### src/rtl/can_param_load_sequencer_pkg.sv
// Shared CAN parameter-load definitions: field widths, sequencer state
// encoding and the single source of truth for the 4-byte parameter frame.
package can_param_load_sequencer_pkg;

  localparam int CAN_ID_W          = 11;
  localparam int CAN_SJW_W         = 3;
  localparam int PARAM_FRAME_BYTES = 4;
  localparam int PARAM_FRAME_W     = PARAM_FRAME_BYTES * 8;

  typedef enum logic [1:0] {
    ST_IDLE  = 2'd0,
    ST_LOAD  = 2'd1,
    ST_GUARD = 2'd2
  } seq_state_t;

  typedef struct packed {
    logic [CAN_ID_W-1:0]  mask;
    logic [CAN_ID_W-1:0]  code;
    logic [CAN_SJW_W-1:0] sjw;
  } param_fields_t;

  // MSB-first packing of 25 payload bits into 32; B0 ends up in [31:24].
  function automatic logic [PARAM_FRAME_W-1:0] pack_param_frame(
    input logic [CAN_ID_W-1:0]  mask,
    input logic [CAN_ID_W-1:0]  code,
    input logic [CAN_SJW_W-1:0] sjw
  );
    logic [7:0] b0;
    logic [7:0] b1;
    logic [7:0] b2;
    logic [7:0] b3;
    b0 = mask[10:3];
    b1 = {mask[2:0], code[10:6]};
    b2 = {code[5:0], sjw[2:1]};
    b3 = {sjw[0], 7'b0};
    return {b0, b1, b2, b3};
  endfunction

  // Inverse of pack_param_frame, for the receiving side of the frame.
  function automatic param_fields_t unpack_param_frame(
    input logic [PARAM_FRAME_W-1:0] frame
  );
    param_fields_t f;
    f.mask = frame[31:21];
    f.code = frame[20:10];
    f.sjw  = frame[9:7];
    return f;
  endfunction

endpackage

### src/rtl/can_param_load_sequencer.sv
// Host-side byte-load transmitter: snapshots mask/code/SJW on start and
// streams the packed 4-byte frame on param_ld/data_out, then holds a guard gap.
module can_param_load_sequencer
  import can_param_load_sequencer_pkg::*;
#(
  parameter int unsigned GUARD_CYCLES = 2
) (
  input  logic                 clk,
  input  logic                 reset,
  input  logic                 start,
  input  logic [CAN_ID_W-1:0]  mask_in,
  input  logic [CAN_ID_W-1:0]  code_in,
  input  logic [CAN_SJW_W-1:0] sjw_in,
  output logic                 param_ld,
  output logic [7:0]           data_out,
  output logic                 busy,
  output logic                 done
);

  localparam logic [1:0] LAST_BYTE  = 2'(PARAM_FRAME_BYTES - 1);
  localparam logic [3:0] GUARD_LAST = 4'(GUARD_CYCLES - 1);

  seq_state_t               r_state;
  logic [PARAM_FRAME_W-1:0] r_shift;
  logic [1:0]               r_byte_cnt;
  logic [3:0]               r_guard_cnt;
  logic                     r_param_ld;
  logic [7:0]               r_data_out;
  logic                     r_busy;
  logic                     r_done;

  seq_state_t               w_state_nxt;
  logic [PARAM_FRAME_W-1:0] w_shift_nxt;
  logic [1:0]               w_byte_cnt_nxt;
  logic [3:0]               w_guard_cnt_nxt;
  logic                     w_param_ld_nxt;
  logic [7:0]               w_data_out_nxt;
  logic                     w_busy_nxt;
  logic                     w_done_nxt;

  always_comb begin
    // NOTE: every signal gets a default before the case so no path leaves it
    // unassigned; otherwise synthesis infers a latch to hold the old value.
    w_state_nxt     = r_state;
    w_shift_nxt     = r_shift;
    w_byte_cnt_nxt  = r_byte_cnt;
    w_guard_cnt_nxt = r_guard_cnt;
    w_done_nxt      = 1'b0;

    unique case (r_state)
      ST_IDLE: begin
        if (start) begin
          w_state_nxt    = ST_LOAD;
          w_shift_nxt    = pack_param_frame(mask_in, code_in, sjw_in);
          w_byte_cnt_nxt = 2'd0;
        end
      end
      ST_LOAD: begin
        w_shift_nxt    = {r_shift[PARAM_FRAME_W-9:0], 8'h00};
        w_byte_cnt_nxt = r_byte_cnt + 2'd1;
        if (r_byte_cnt == LAST_BYTE) begin
          w_state_nxt     = ST_GUARD;
          w_done_nxt      = 1'b1;
          w_guard_cnt_nxt = 4'd0;
        end
      end
      ST_GUARD: begin
        if (r_guard_cnt == GUARD_LAST) begin
          w_state_nxt = ST_IDLE;
        end else begin
          w_guard_cnt_nxt = r_guard_cnt + 4'd1;
        end
      end
      default: w_state_nxt = ST_IDLE;
    endcase

    // Outputs are derived from the next state so they can be registered
    // without adding a cycle of latency.
    w_param_ld_nxt = (w_state_nxt == ST_LOAD);
    w_data_out_nxt = w_param_ld_nxt ? w_shift_nxt[PARAM_FRAME_W-1 -: 8] : 8'h00;
    w_busy_nxt     = (w_state_nxt != ST_IDLE);
  end

  always_ff @(posedge clk or posedge reset) begin
    if (reset) begin
      r_state     <= ST_IDLE;
      r_shift     <= '0;
      r_byte_cnt  <= 2'd0;
      r_guard_cnt <= 4'd0;
      r_param_ld  <= 1'b0;
      r_data_out  <= 8'h00;
      r_busy      <= 1'b0;
      r_done      <= 1'b0;
    end else begin
      // NOTE: non-blocking assignments here so every register samples the
      // pre-edge values, independent of statement order.
      r_state     <= w_state_nxt;
      r_shift     <= w_shift_nxt;
      r_byte_cnt  <= w_byte_cnt_nxt;
      r_guard_cnt <= w_guard_cnt_nxt;
      r_param_ld  <= w_param_ld_nxt;
      r_data_out  <= w_data_out_nxt;
      r_busy      <= w_busy_nxt;
      r_done      <= w_done_nxt;
    end
  end

  assign param_ld = r_param_ld;
  assign data_out = r_data_out;
  assign busy     = r_busy;
  assign done     = r_done;

endmodule

### config.mk
export PLATFORM = ihp-sg13g2
export DESIGN_NAME = can_param_load_sequencer
export DESIGN_NICKNAME = d
export VERILOG_FILES = /design/src/rtl/can_param_load_sequencer_pkg.sv /design/src/rtl/can_param_load_sequencer.sv
export SDC_FILE = /design/constraint.sdc
export NUM_CORES = 1
export LEC_CHECK = 0
export BUFFER_PORTS_ARGS = -buffer_cell sg13g2_buf_2
export CAP_MARGIN = 20
export CORE_ASPECT_RATIO = 0.9
export CORE_UTILIZATION = 35
export DETAILED_ROUTE_END_ITERATION = 7
export PLACE_DENSITY = 0.58
export SKIP_CTS_REPAIR_TIMING = 1
export SYNTH_ARGS = -nofsm -noshare
export SYNTH_HDL_FRONTEND = slang
export SYNTH_SLANG_ARGS = --single-unit
### constraint.sdc
create_clock -name clk -period 1 [get_ports clk]
set_input_delay 0.05 -clock clk [delete_from_list [all_inputs] [get_ports clk]]
set_output_delay 0.05 -clock clk [all_outputs]
set_load 0.005 [all_outputs]
# After elaboration in Yosys (flattened, before gate mapping)
# Cells that the tools add are included.
# word_totals
mem_bits_ro	0
memories	0
mem_bits_rw	0
ff_bits	51
word_cells	39
latchBits	0
input_bits	28
output_inout_bits	11
# classes
order_cmp	0
n_reduce_logical	6
muxes	14
n_addsub	2
div	0
eq_ne	8
multipliers	0
n_shift	0
bitwise	0
# op_table
cell	n
32-bit one-hot mux with 2 select lines	1
32-bit two-way mux	1
2-bit two-way mux	4
4-bit two-way mux	2
8-bit two-way mux	1
4-bit one-hot mux with 2 select lines	1
2-bit inequality test, second input constant	3
2-bit one-hot mux with 3 select lines	1
2-bit nonzero test	3
4-bit by 1-bit adder with 4-bit output, second input constant	1
2-bit by 1-bit == test with 1-bit output, second input constant	2
2-bit == test, second input constant	2
4-bit by 1-bit == test with 1-bit output, second input constant	1
2-bit one-hot mux with 2 select lines	1
3-bit AND reduction	1
2-bit by 1-bit adder with 2-bit output, second input constant	1
2-bit logical NOT	1
1-bit two-way mux	2
2-bit AND reduction	1

# Logic depth before layout (Yosys ltp)
# Gate-level depths: netlist of run 1.
# depth
depth_word	5
depth_mapped	5
ltp_nobuf	3

# Least setup slack after synthesis of run 1
# No wires, ideal clock.
# synth_path
path_type	reg-to-reg
from	register r_state[0]
to	register r_data_out[0] (netlist: data_out[0])
n_path_buf	2
t_arrival_ns	0.674
slack_ns	0.201
required_ns	0.875
setup_time_ns	0.125
period_less_slack_ns	0.799
path_stages_with_launch	6
cell_sequence	dfrbpq_1 > buf_8 > nor2_2 > or3_1 > buf_8 > a21oi_1
# synth_between
elab_chain_cells	4
elab_cells_between_ends	10
classes_between	3 x eq/ne; 6 x mux; 1 x reduce/logical
# synth_rtl
element	line_no	text
from (decl)	can_param_load_sequencer.sv:23	seq_state_t r_state;
from (signal assigned)	can_param_load_sequencer.sv:97	r_state <= w_state_nxt;
2-bit == test, or another cell as far along	can_param_load_sequencer.sv:50	unique case (r_state)
2-bit one-hot mux with 3 select lines	can_param_load_sequencer.sv:50	
2-bit by 1-bit == test with 1-bit output	can_param_load_sequencer.sv:79	w_param_ld_nxt = (w_state_nxt == ST_LOAD);
8-bit two-way mux *	can_param_load_sequencer.sv:80	w_data_out_nxt = w_param_ld_nxt ? w_shift_nxt[PARAM_FRAME_W-1 -: 8] : 8'h00;
named net w_data_out_nxt[0]	can_param_load_sequencer.sv:37	logic [7:0] w_data_out_nxt;
to (signal assigned)	can_param_load_sequencer.sv:102	r_data_out <= w_data_out_nxt;
to (decl)	can_param_load_sequencer.sv:28	logic [7:0] r_data_out;
# The timed path passes the listed nets; every way through them passes the cells marked *.
# A chain may end at the register's enable or synchronous reset.

==> implementation parameters, run 1 <==
Parameter                              Value

Setup path
  Sort of element at the end of the critical path    output pin
  CP max FO    8
  Class of the most critical setup path    reg2out
  Data required time of the worst path    0.95 ns
  CP startpoint kind    flip-flop
  Crit path DAT    0.83 ns
  Reg2reg path depth    4

Timing
  Hold Fails Final Rpt    0
  Tightest hold margin    0.0124 ns
  Fin crit share    87.9%
  RSZ-0062 raised after global routing    no
  Number of pins with negative max-slew slack in the final report    0
  Setup Skew    0.00706 ns
  Worst Max-Slew Pin Slew    0.209 ns
  Number of max-fanout violations in the final report    0
  Relative slew margins    91.7%
  Sum of negative setup slack    0 ns
  Minimum period implied by the final worst setup slack    0.879 ns
  Highest attainable clock frequency    1140 MHz
  Count of final setup violators    0

Finish
  Fill cells    490
  Diodes inserted    0
  # nets final    254
  Proportion of layout cells with a drive suffix above 1    25.8%
  Syn-to-layout area delta    20.0%

Floorplan
  Top-level I/O count    39
  Standard-cell row count    22
  Die Wd    132 um
  Total Die Area    16,200 um^2
  Die height    122 um
  Core footprint    8020 um^2
  N_taps    0
  Initial standard-cell utilization of the core    37.0%

Power and ir drop
  Total internal power    0.00347 W
  Comb power frac    26.3%
  Leakage component of the power    297 nW
  Switching portion of total power    25.0%
  Worst supply voltage drop on vdd    7.17 mV
  Sw Pwr    0.00116 W
  Power per cell area    1300 nW/um^2
  Clock power frac    14.6%
  Register share of total power    59.2%

Drt
  Total vias in the final route    1,317
  Final wirelength    5400 um
  Detail-routed net length per standard cell    23.6 um
  Wire length the detailed router placed on Metal2    2730 um
  Detail-routed via count per cell    5.75
  Remaining antenna violation count    0
  Starting DRC count in detailed routing    59
  Metal4 routed WL    30 um
  Initial DRT Pass Iterations    4
  Amount of wire on Metal3 after detailed routing    2640 um
  Detailed-route DRC error count    0

Clocking
  CTS H-tree depth    3
  Number of clock buffers inserted by TritonCTS    9
  Longest Clk Path Bufs    2
  CTS clock-pin slew for the worst setup and hold paths    0.04 ns
  CTS tree    done
  Clock sink count    35
  Insertion delay of the later-clocked pin in the worst-skew pair    0.23 ns
  Root Buffer Master    buf_4

Global route
  Number of antenna violations at the first check in global routing    0
  Maximum number of pins on one net before global-route repair    9
  Grt total ovfl    0
  Total Routing Usage GR    4.94%
  Vias in the first global route    1,413
  First-pass GRT wire length    8760 um

Yosys
  Mapped Area    2970 um^2
  Cells after Synth    164
  Register bit count reported by yosys    35
  Post-synth cell types    27
  Proportion of synthesized chip area in sequential cells    57.7%
  Warning count from the yosys run    1
  Mapped Avg Cell Area    18.1 um^2
  Number of nets in the synthesized netlist    192

Min path
  Worst hold path depth    3
  Kind of path behind the tightest hold check    in2reg

Place
  Detailed placement HPWL    4020 um
  Port Buf Inserts    38
  Placer congestion estimate    0.481

Job
  MaxCap Viol Count    0

Outcome
  Result of the run    finished, final reports clean
per-layer routing:
layer / vias to the layer above / track usage, % / part of all wire (%)
Metal3: 13 / 8.89 / 49
Metal5: - / 0 / 0
Metal1: 724 / - / -
Metal4: 0 / 0 / 0.56
Metal2: 580 / 11.1 / 51
worst max-delay path, cell delays in order, from the launching register on:
cell      delay [ns]
dfrbpq_2        0.23
buf_2           0.12
buf_1           0.14
buf_2           0.11
kinds of logic after synthesis:
family	after synthesis	synth area share [%]
AO/OA/AOI/OAI	71	22.5
flip-flops	35	57.7
AND/OR/NAND/NOR	28	9.46
buffers and inverters	28	9.16
multiplexers	2	1.22
synth_stat cells:
cell      instances  share of area (%)
inv_1            15                2.7
o21ai_1          49                 15
a21oi_1          11                3.4
nor2_1            1               0.24
nor2_2            1               0.37
nand3b_1          1               0.43
buf_1             3               0.73
or2_1             1               0.31
nand4_1           2               0.73
nor2b_1           1               0.31
nand3_1           1               0.31
buf_8             5                4.0
a22oi_1           9                3.3
and2_1            1               0.31
nand2b_2          1               0.49
nor3_1            1               0.31
and3_1            1               0.43
mux2_1            2                1.2
buf_4             1               0.49
buf_2             4                1.2
nand2b_1         11                3.4
nand2_2           1               0.37
a21o_1            2               0.85
nand2_1           1               0.24
dfrbpq_1         35                 58
nor2b_2           1               0.43
or3_1             2               0.85
power groups by stage:
stage | combinational [W] | sequential [W] | clock, W
floorplan | 0.00102 | 0.00270 | 0
global placement | 0.00119 | 0.00277 | 0
detailed placement | 0.00119 | 0.00276 | 0
CTS | 0.00120 | 0.00274 | 0.000686
global route | 0.00140 | 0.00279 | 0.000755
finish | 0.00122 | 0.00274 | 0.000675
per-stage QoR:
step	instances	setup slack [ns]	power [W]	util (%)	cell area (um^2)
2_1_floorplan	164	0.135	0.00372	-	2970
3_3_place_gp	207	0.118	0.00395	40.9	3280
3_5_place_dp	207	0.0842	0.00395	40.9	3280
4_1_cts	221	0.0165	0.00463	42.9	3440
5_1_grt	229	0.0123	0.00495	44.4	3570
6_report	229	0.121	0.00463	44.4	3570
registers in the layout (all words and copies together) (netlist names):
name / cells
data_out: 8
r_shift: 17
done: 1
r_byte_cnt: 2
r_guard_cnt: 4
r_state: 2
busy: 1
final timing paths:
path                            slack (ns)     endpoint         from
min in group asynchronous             0.19  r_shift[18]        reset
worst max register to register        0.12  r_shift[16]   r_state[0]
max in group asynchronous             0.54  data_out[2]        reset
worst min register to register        0.30  r_shift[19]  r_shift[19]
worst max-delay path                  0.12     param_ld   r_state[0]
worst min-delay path                  0.01  r_shift[13]   code_in[3]
layout by cell type, fill, tap and decap left out, types with 2 or more instances in the layout:
cell type and instances:
a21o_1 2, a21oi_1 11, a22oi_1 9, buf_1 12, buf_2 44, buf_4 9
dfrbpq_1 34, dlygate4sd3_1 7, inv_1 20, mux2_1 2, nand2b_1 11, nand4_1 2
o21ai_1 49, or3_1 2
final cells by class:
type	count	area [um^2]	area share, %
flip-flops and latches	35	1720	48.1
repair buffers	64	624	17.5
clock buffers	9	131	3.66
clock inverters	5	27.2	0.763
inverters	15	81.6	2.29
multi-input cells	101	985	27.6
(Power assumes the default switching activity.)
==> run 2: changes to the inputs <==
--- a/config.mk
+++ b/config.mk
@@ -8,10 +8,12 @@
 export BUFFER_PORTS_ARGS = -buffer_cell sg13g2_buf_2
 export CAP_MARGIN = 20
 export CORE_ASPECT_RATIO = 0.9
-export CORE_UTILIZATION = 35
+export CORE_UTILIZATION = 52
 export DETAILED_ROUTE_END_ITERATION = 7
-export PLACE_DENSITY = 0.58
+export HOLD_SLACK_MARGIN = 0.15
+export PLACE_DENSITY = 0.81
 export SKIP_CTS_REPAIR_TIMING = 1
+export SLEW_MARGIN = 20
 export SYNTH_ARGS = -nofsm -noshare
 export SYNTH_HDL_FRONTEND = slang
 export SYNTH_SLANG_ARGS = --single-unit
==> implementation parameters, run 2 (synthesized netlist as in run 1, its figures left out) <==
Parameter                              Value

Job
  MaxCap Viol Count    0 (unchanged)

Global route
  Grt total ovfl    0 (unchanged)
  Total Routing Usage GR    6.24% (was 4.94%)
  First-pass GRT wire length    8250 um (was 8760 um)
  Maximum number of pins on one net before global-route repair    9 (unchanged)
  Number of antenna violations at the first check in global routing    0 (unchanged)
  Vias in the first global route    1,388 (was 1,413)

Drt
  Final wirelength    5710 um (was 5400 um)
  Starting DRC count in detailed routing    94 (was 59)
  Amount of wire on Metal3 after detailed routing    2580 um (was 2640 um)
  Initial DRT Pass Iterations    4 (unchanged)
  Wire length the detailed router placed on Metal2    2970 um (was 2730 um)
  Detail-routed via count per cell    5.72 (was 5.75)
  Remaining antenna violation count    0 (unchanged)
  Detailed-route DRC error count    0 (unchanged)
  Total vias in the final route    1,436 (was 1,317)
  Detail-routed net length per standard cell    22.7 um (was 23.6 um)
  Metal4 routed WL    157 um (was 30 um)

Power and ir drop
  Worst supply voltage drop on vdd    4.32 mV (was 7.17 mV)
  Power per cell area    1210 nW/um^2 (was 1300 nW/um^2)
  Leakage component of the power    129 nW (was 297 nW)
  Design Power    0.00467 W (was 0.00463 W)

Clocking
  Insertion delay of the later-clocked pin in the worst-skew pair    0.21 ns (was 0.23 ns)
  CTS clock-pin slew for the worst setup and hold paths    0.04 ns (about the same)
  Number of clock buffers inserted by TritonCTS    9 (unchanged)
  CTS tree    done (unchanged)
  Longest Clk Path Bufs    2 (unchanged)
  CTS H-tree depth    3 (unchanged)
  Root Buffer Master    buf_4 (unchanged)
  Clock sink count    35 (unchanged)

Finish
  Highest-count cells in the layout ignoring fill and taps    49 x o21ai_1, 38 x buf_2, 35 x dfrbpq_1 (was 49 x o21ai_1, 44 x buf_2, 34 x dfrbpq_1)
  Most frequent standard cell in the layout excluding fill and tap cells    o21ai_1 (unchanged)
  Diodes inserted    0 (unchanged)
  Number of flip-flops under the largest register name    17 (unchanged)
  Register cell area after layout    1710 um^2 (was 1720 um^2)
  Syn-to-layout area delta    30.2% (was 20.0%)
  Area taken by multi-input logic gates    985 um^2 (unchanged)
  Fill cells    221 (was 490)
  Register with the most flip-flops    r_shift (unchanged)
  Final core area utilization    71.8% (was 44.4%)
  Proportion of layout cells with a drive suffix above 1    20.3% (was 25.8%)
  # nets final    276 (was 254)

Timing
  Minimum period implied by the final worst setup slack    0.915 ns (was 0.879 ns)
  Number of pins with negative max-slew slack in the final report    0 (unchanged)
  Fin crit share    91.5% (was 87.9%)
  Sum of negative setup slack    0 ns (unchanged)
  Relative slew margins    91.1% (was 91.7%)
  RSZ-0062 raised after global routing    no (unchanged)
  Count of final setup violators    0 (unchanged)
  Setup Skew    0.00539 ns (was 0.00706 ns)
  Worst Max-Slew Pin Slew    0.223 ns (was 0.209 ns)
  Highest attainable clock frequency    1090 MHz (was 1140 MHz)
  Hold Fails Final Rpt    0 (unchanged)
  Number of max-fanout violations in the final report    0 (unchanged)

Floorplan
  Total Die Area    12,200 um^2 (was 16,200 um^2)
  N_taps    0 (unchanged)
  Die height    107 um (was 122 um)
  Core footprint    5390 um^2 (was 8020 um^2)
  Top-level I/O count    39 (unchanged)
  Die Wd    115 um (was 132 um)
  Standard-cell row count    18 (was 22)
  Initial standard-cell utilization of the core    55.2% (was 37.0%)

Setup path
  Sort of element at the end of the critical path    flip-flop (was output pin)
  Worst flop-to-flop path startpoint    r_state[0] (unchanged)
  Slack of the worst reg-to-reg path    0.09 ns (was 0.12 ns)
  CP startpoint kind    flip-flop (unchanged)
  Crit path DAT    1.00 ns (was 0.83 ns)
  Reg-to-reg endpoint    r_shift[23] (was r_shift[16])
  CP max FO    8 (unchanged)
  Reg2reg path depth    4 (unchanged)
  Data required time of the worst path    1.08 ns (was 0.95 ns)
  Class of the most critical setup path    reg2reg (was reg2out)

Place
  Detailed placement HPWL    4070 um (was 4020 um)
  Port Buf Inserts    38 (unchanged)
  Placer congestion estimate    0.538 (was 0.481)

Min path
  Kind of path behind the tightest hold check    in2async (was in2reg)

Outcome
  Result of the run    finished, final reports clean (unchanged)
[run 2: changes by cell type in the layout (fill, tap and decap cells not counted)]
cell,delta
buf_2,-6
dfrbpq_2,-1
buf_8,-1
dfrbpq_1,+1
dlygate4sd3_1,+19
buf_1,+10
[run 2: layout make-up]
cell class | count | area share, %
Sequential cell | 35 | 44.3
Clock inverter | 5 | 0.704
Timing Repair Buffer | 86 | 24.0
Multi-Input combinational cell | 101 | 25.5
Inverter | 15 | 2.11
Clock buffer | 9 | 3.38
[run 2: metal layers]
metal / vias up / global-route usage (%) / share of wire [%]
Metal5: - / 0 / 0
Metal4: 0 / 0 / 2.8
Metal3: 31 / 10.1 / 45
Metal2: 636 / 15.5 / 52
Metal1: 769 / - / -
[run 2: per-stage QoR]
stage               setup WS, ns  hold WS [ns]  instances  instance area [um^2]
floorplan                  0.135         0.160        164                  2970
global placement           0.164         0.225        211                  3290
detailed placement         0.112         0.229        211                  3290
CTS                       0.0958      -0.00761        225                  3440
global route             0.00759         0.169        251                  3870
finish                    0.0850         0.170        251                  3870
[run 2: worst max-delay path: stages (launching register included)]
cell and delay [ns]:
dfrbpq_1 0.23, nor2b_1 0.16, buf_1 0.20, a22oi_1 0.11, o21ai_1 0.09
[run 2: worst max path at each step]
stage	from	endpoint	slack, ns	cells after the start
6_report	r_state[0]	r_shift[23]	0.09	4
5_1_grt	r_state[0]	r_shift[22]	0.008	4
4_1_cts	r_state[0]	data_out[0]	0.1	4
3_5_place_dp	r_state[0]	data_out[0]	0.11	4
3_3_place_gp	r_state[0]	data_out[3]	0.16	5
2_1_floorplan	reset	busy	0.13	1
[run 2: where the power goes]
part | switching, W | total [W] | internal [W]
clock network | 0.000315 | 0.000659 | 0.000344
logic | 0.000706 | 0.00128 | 0.000579
registers | 0.000159 | 0.00272 | 0.00257
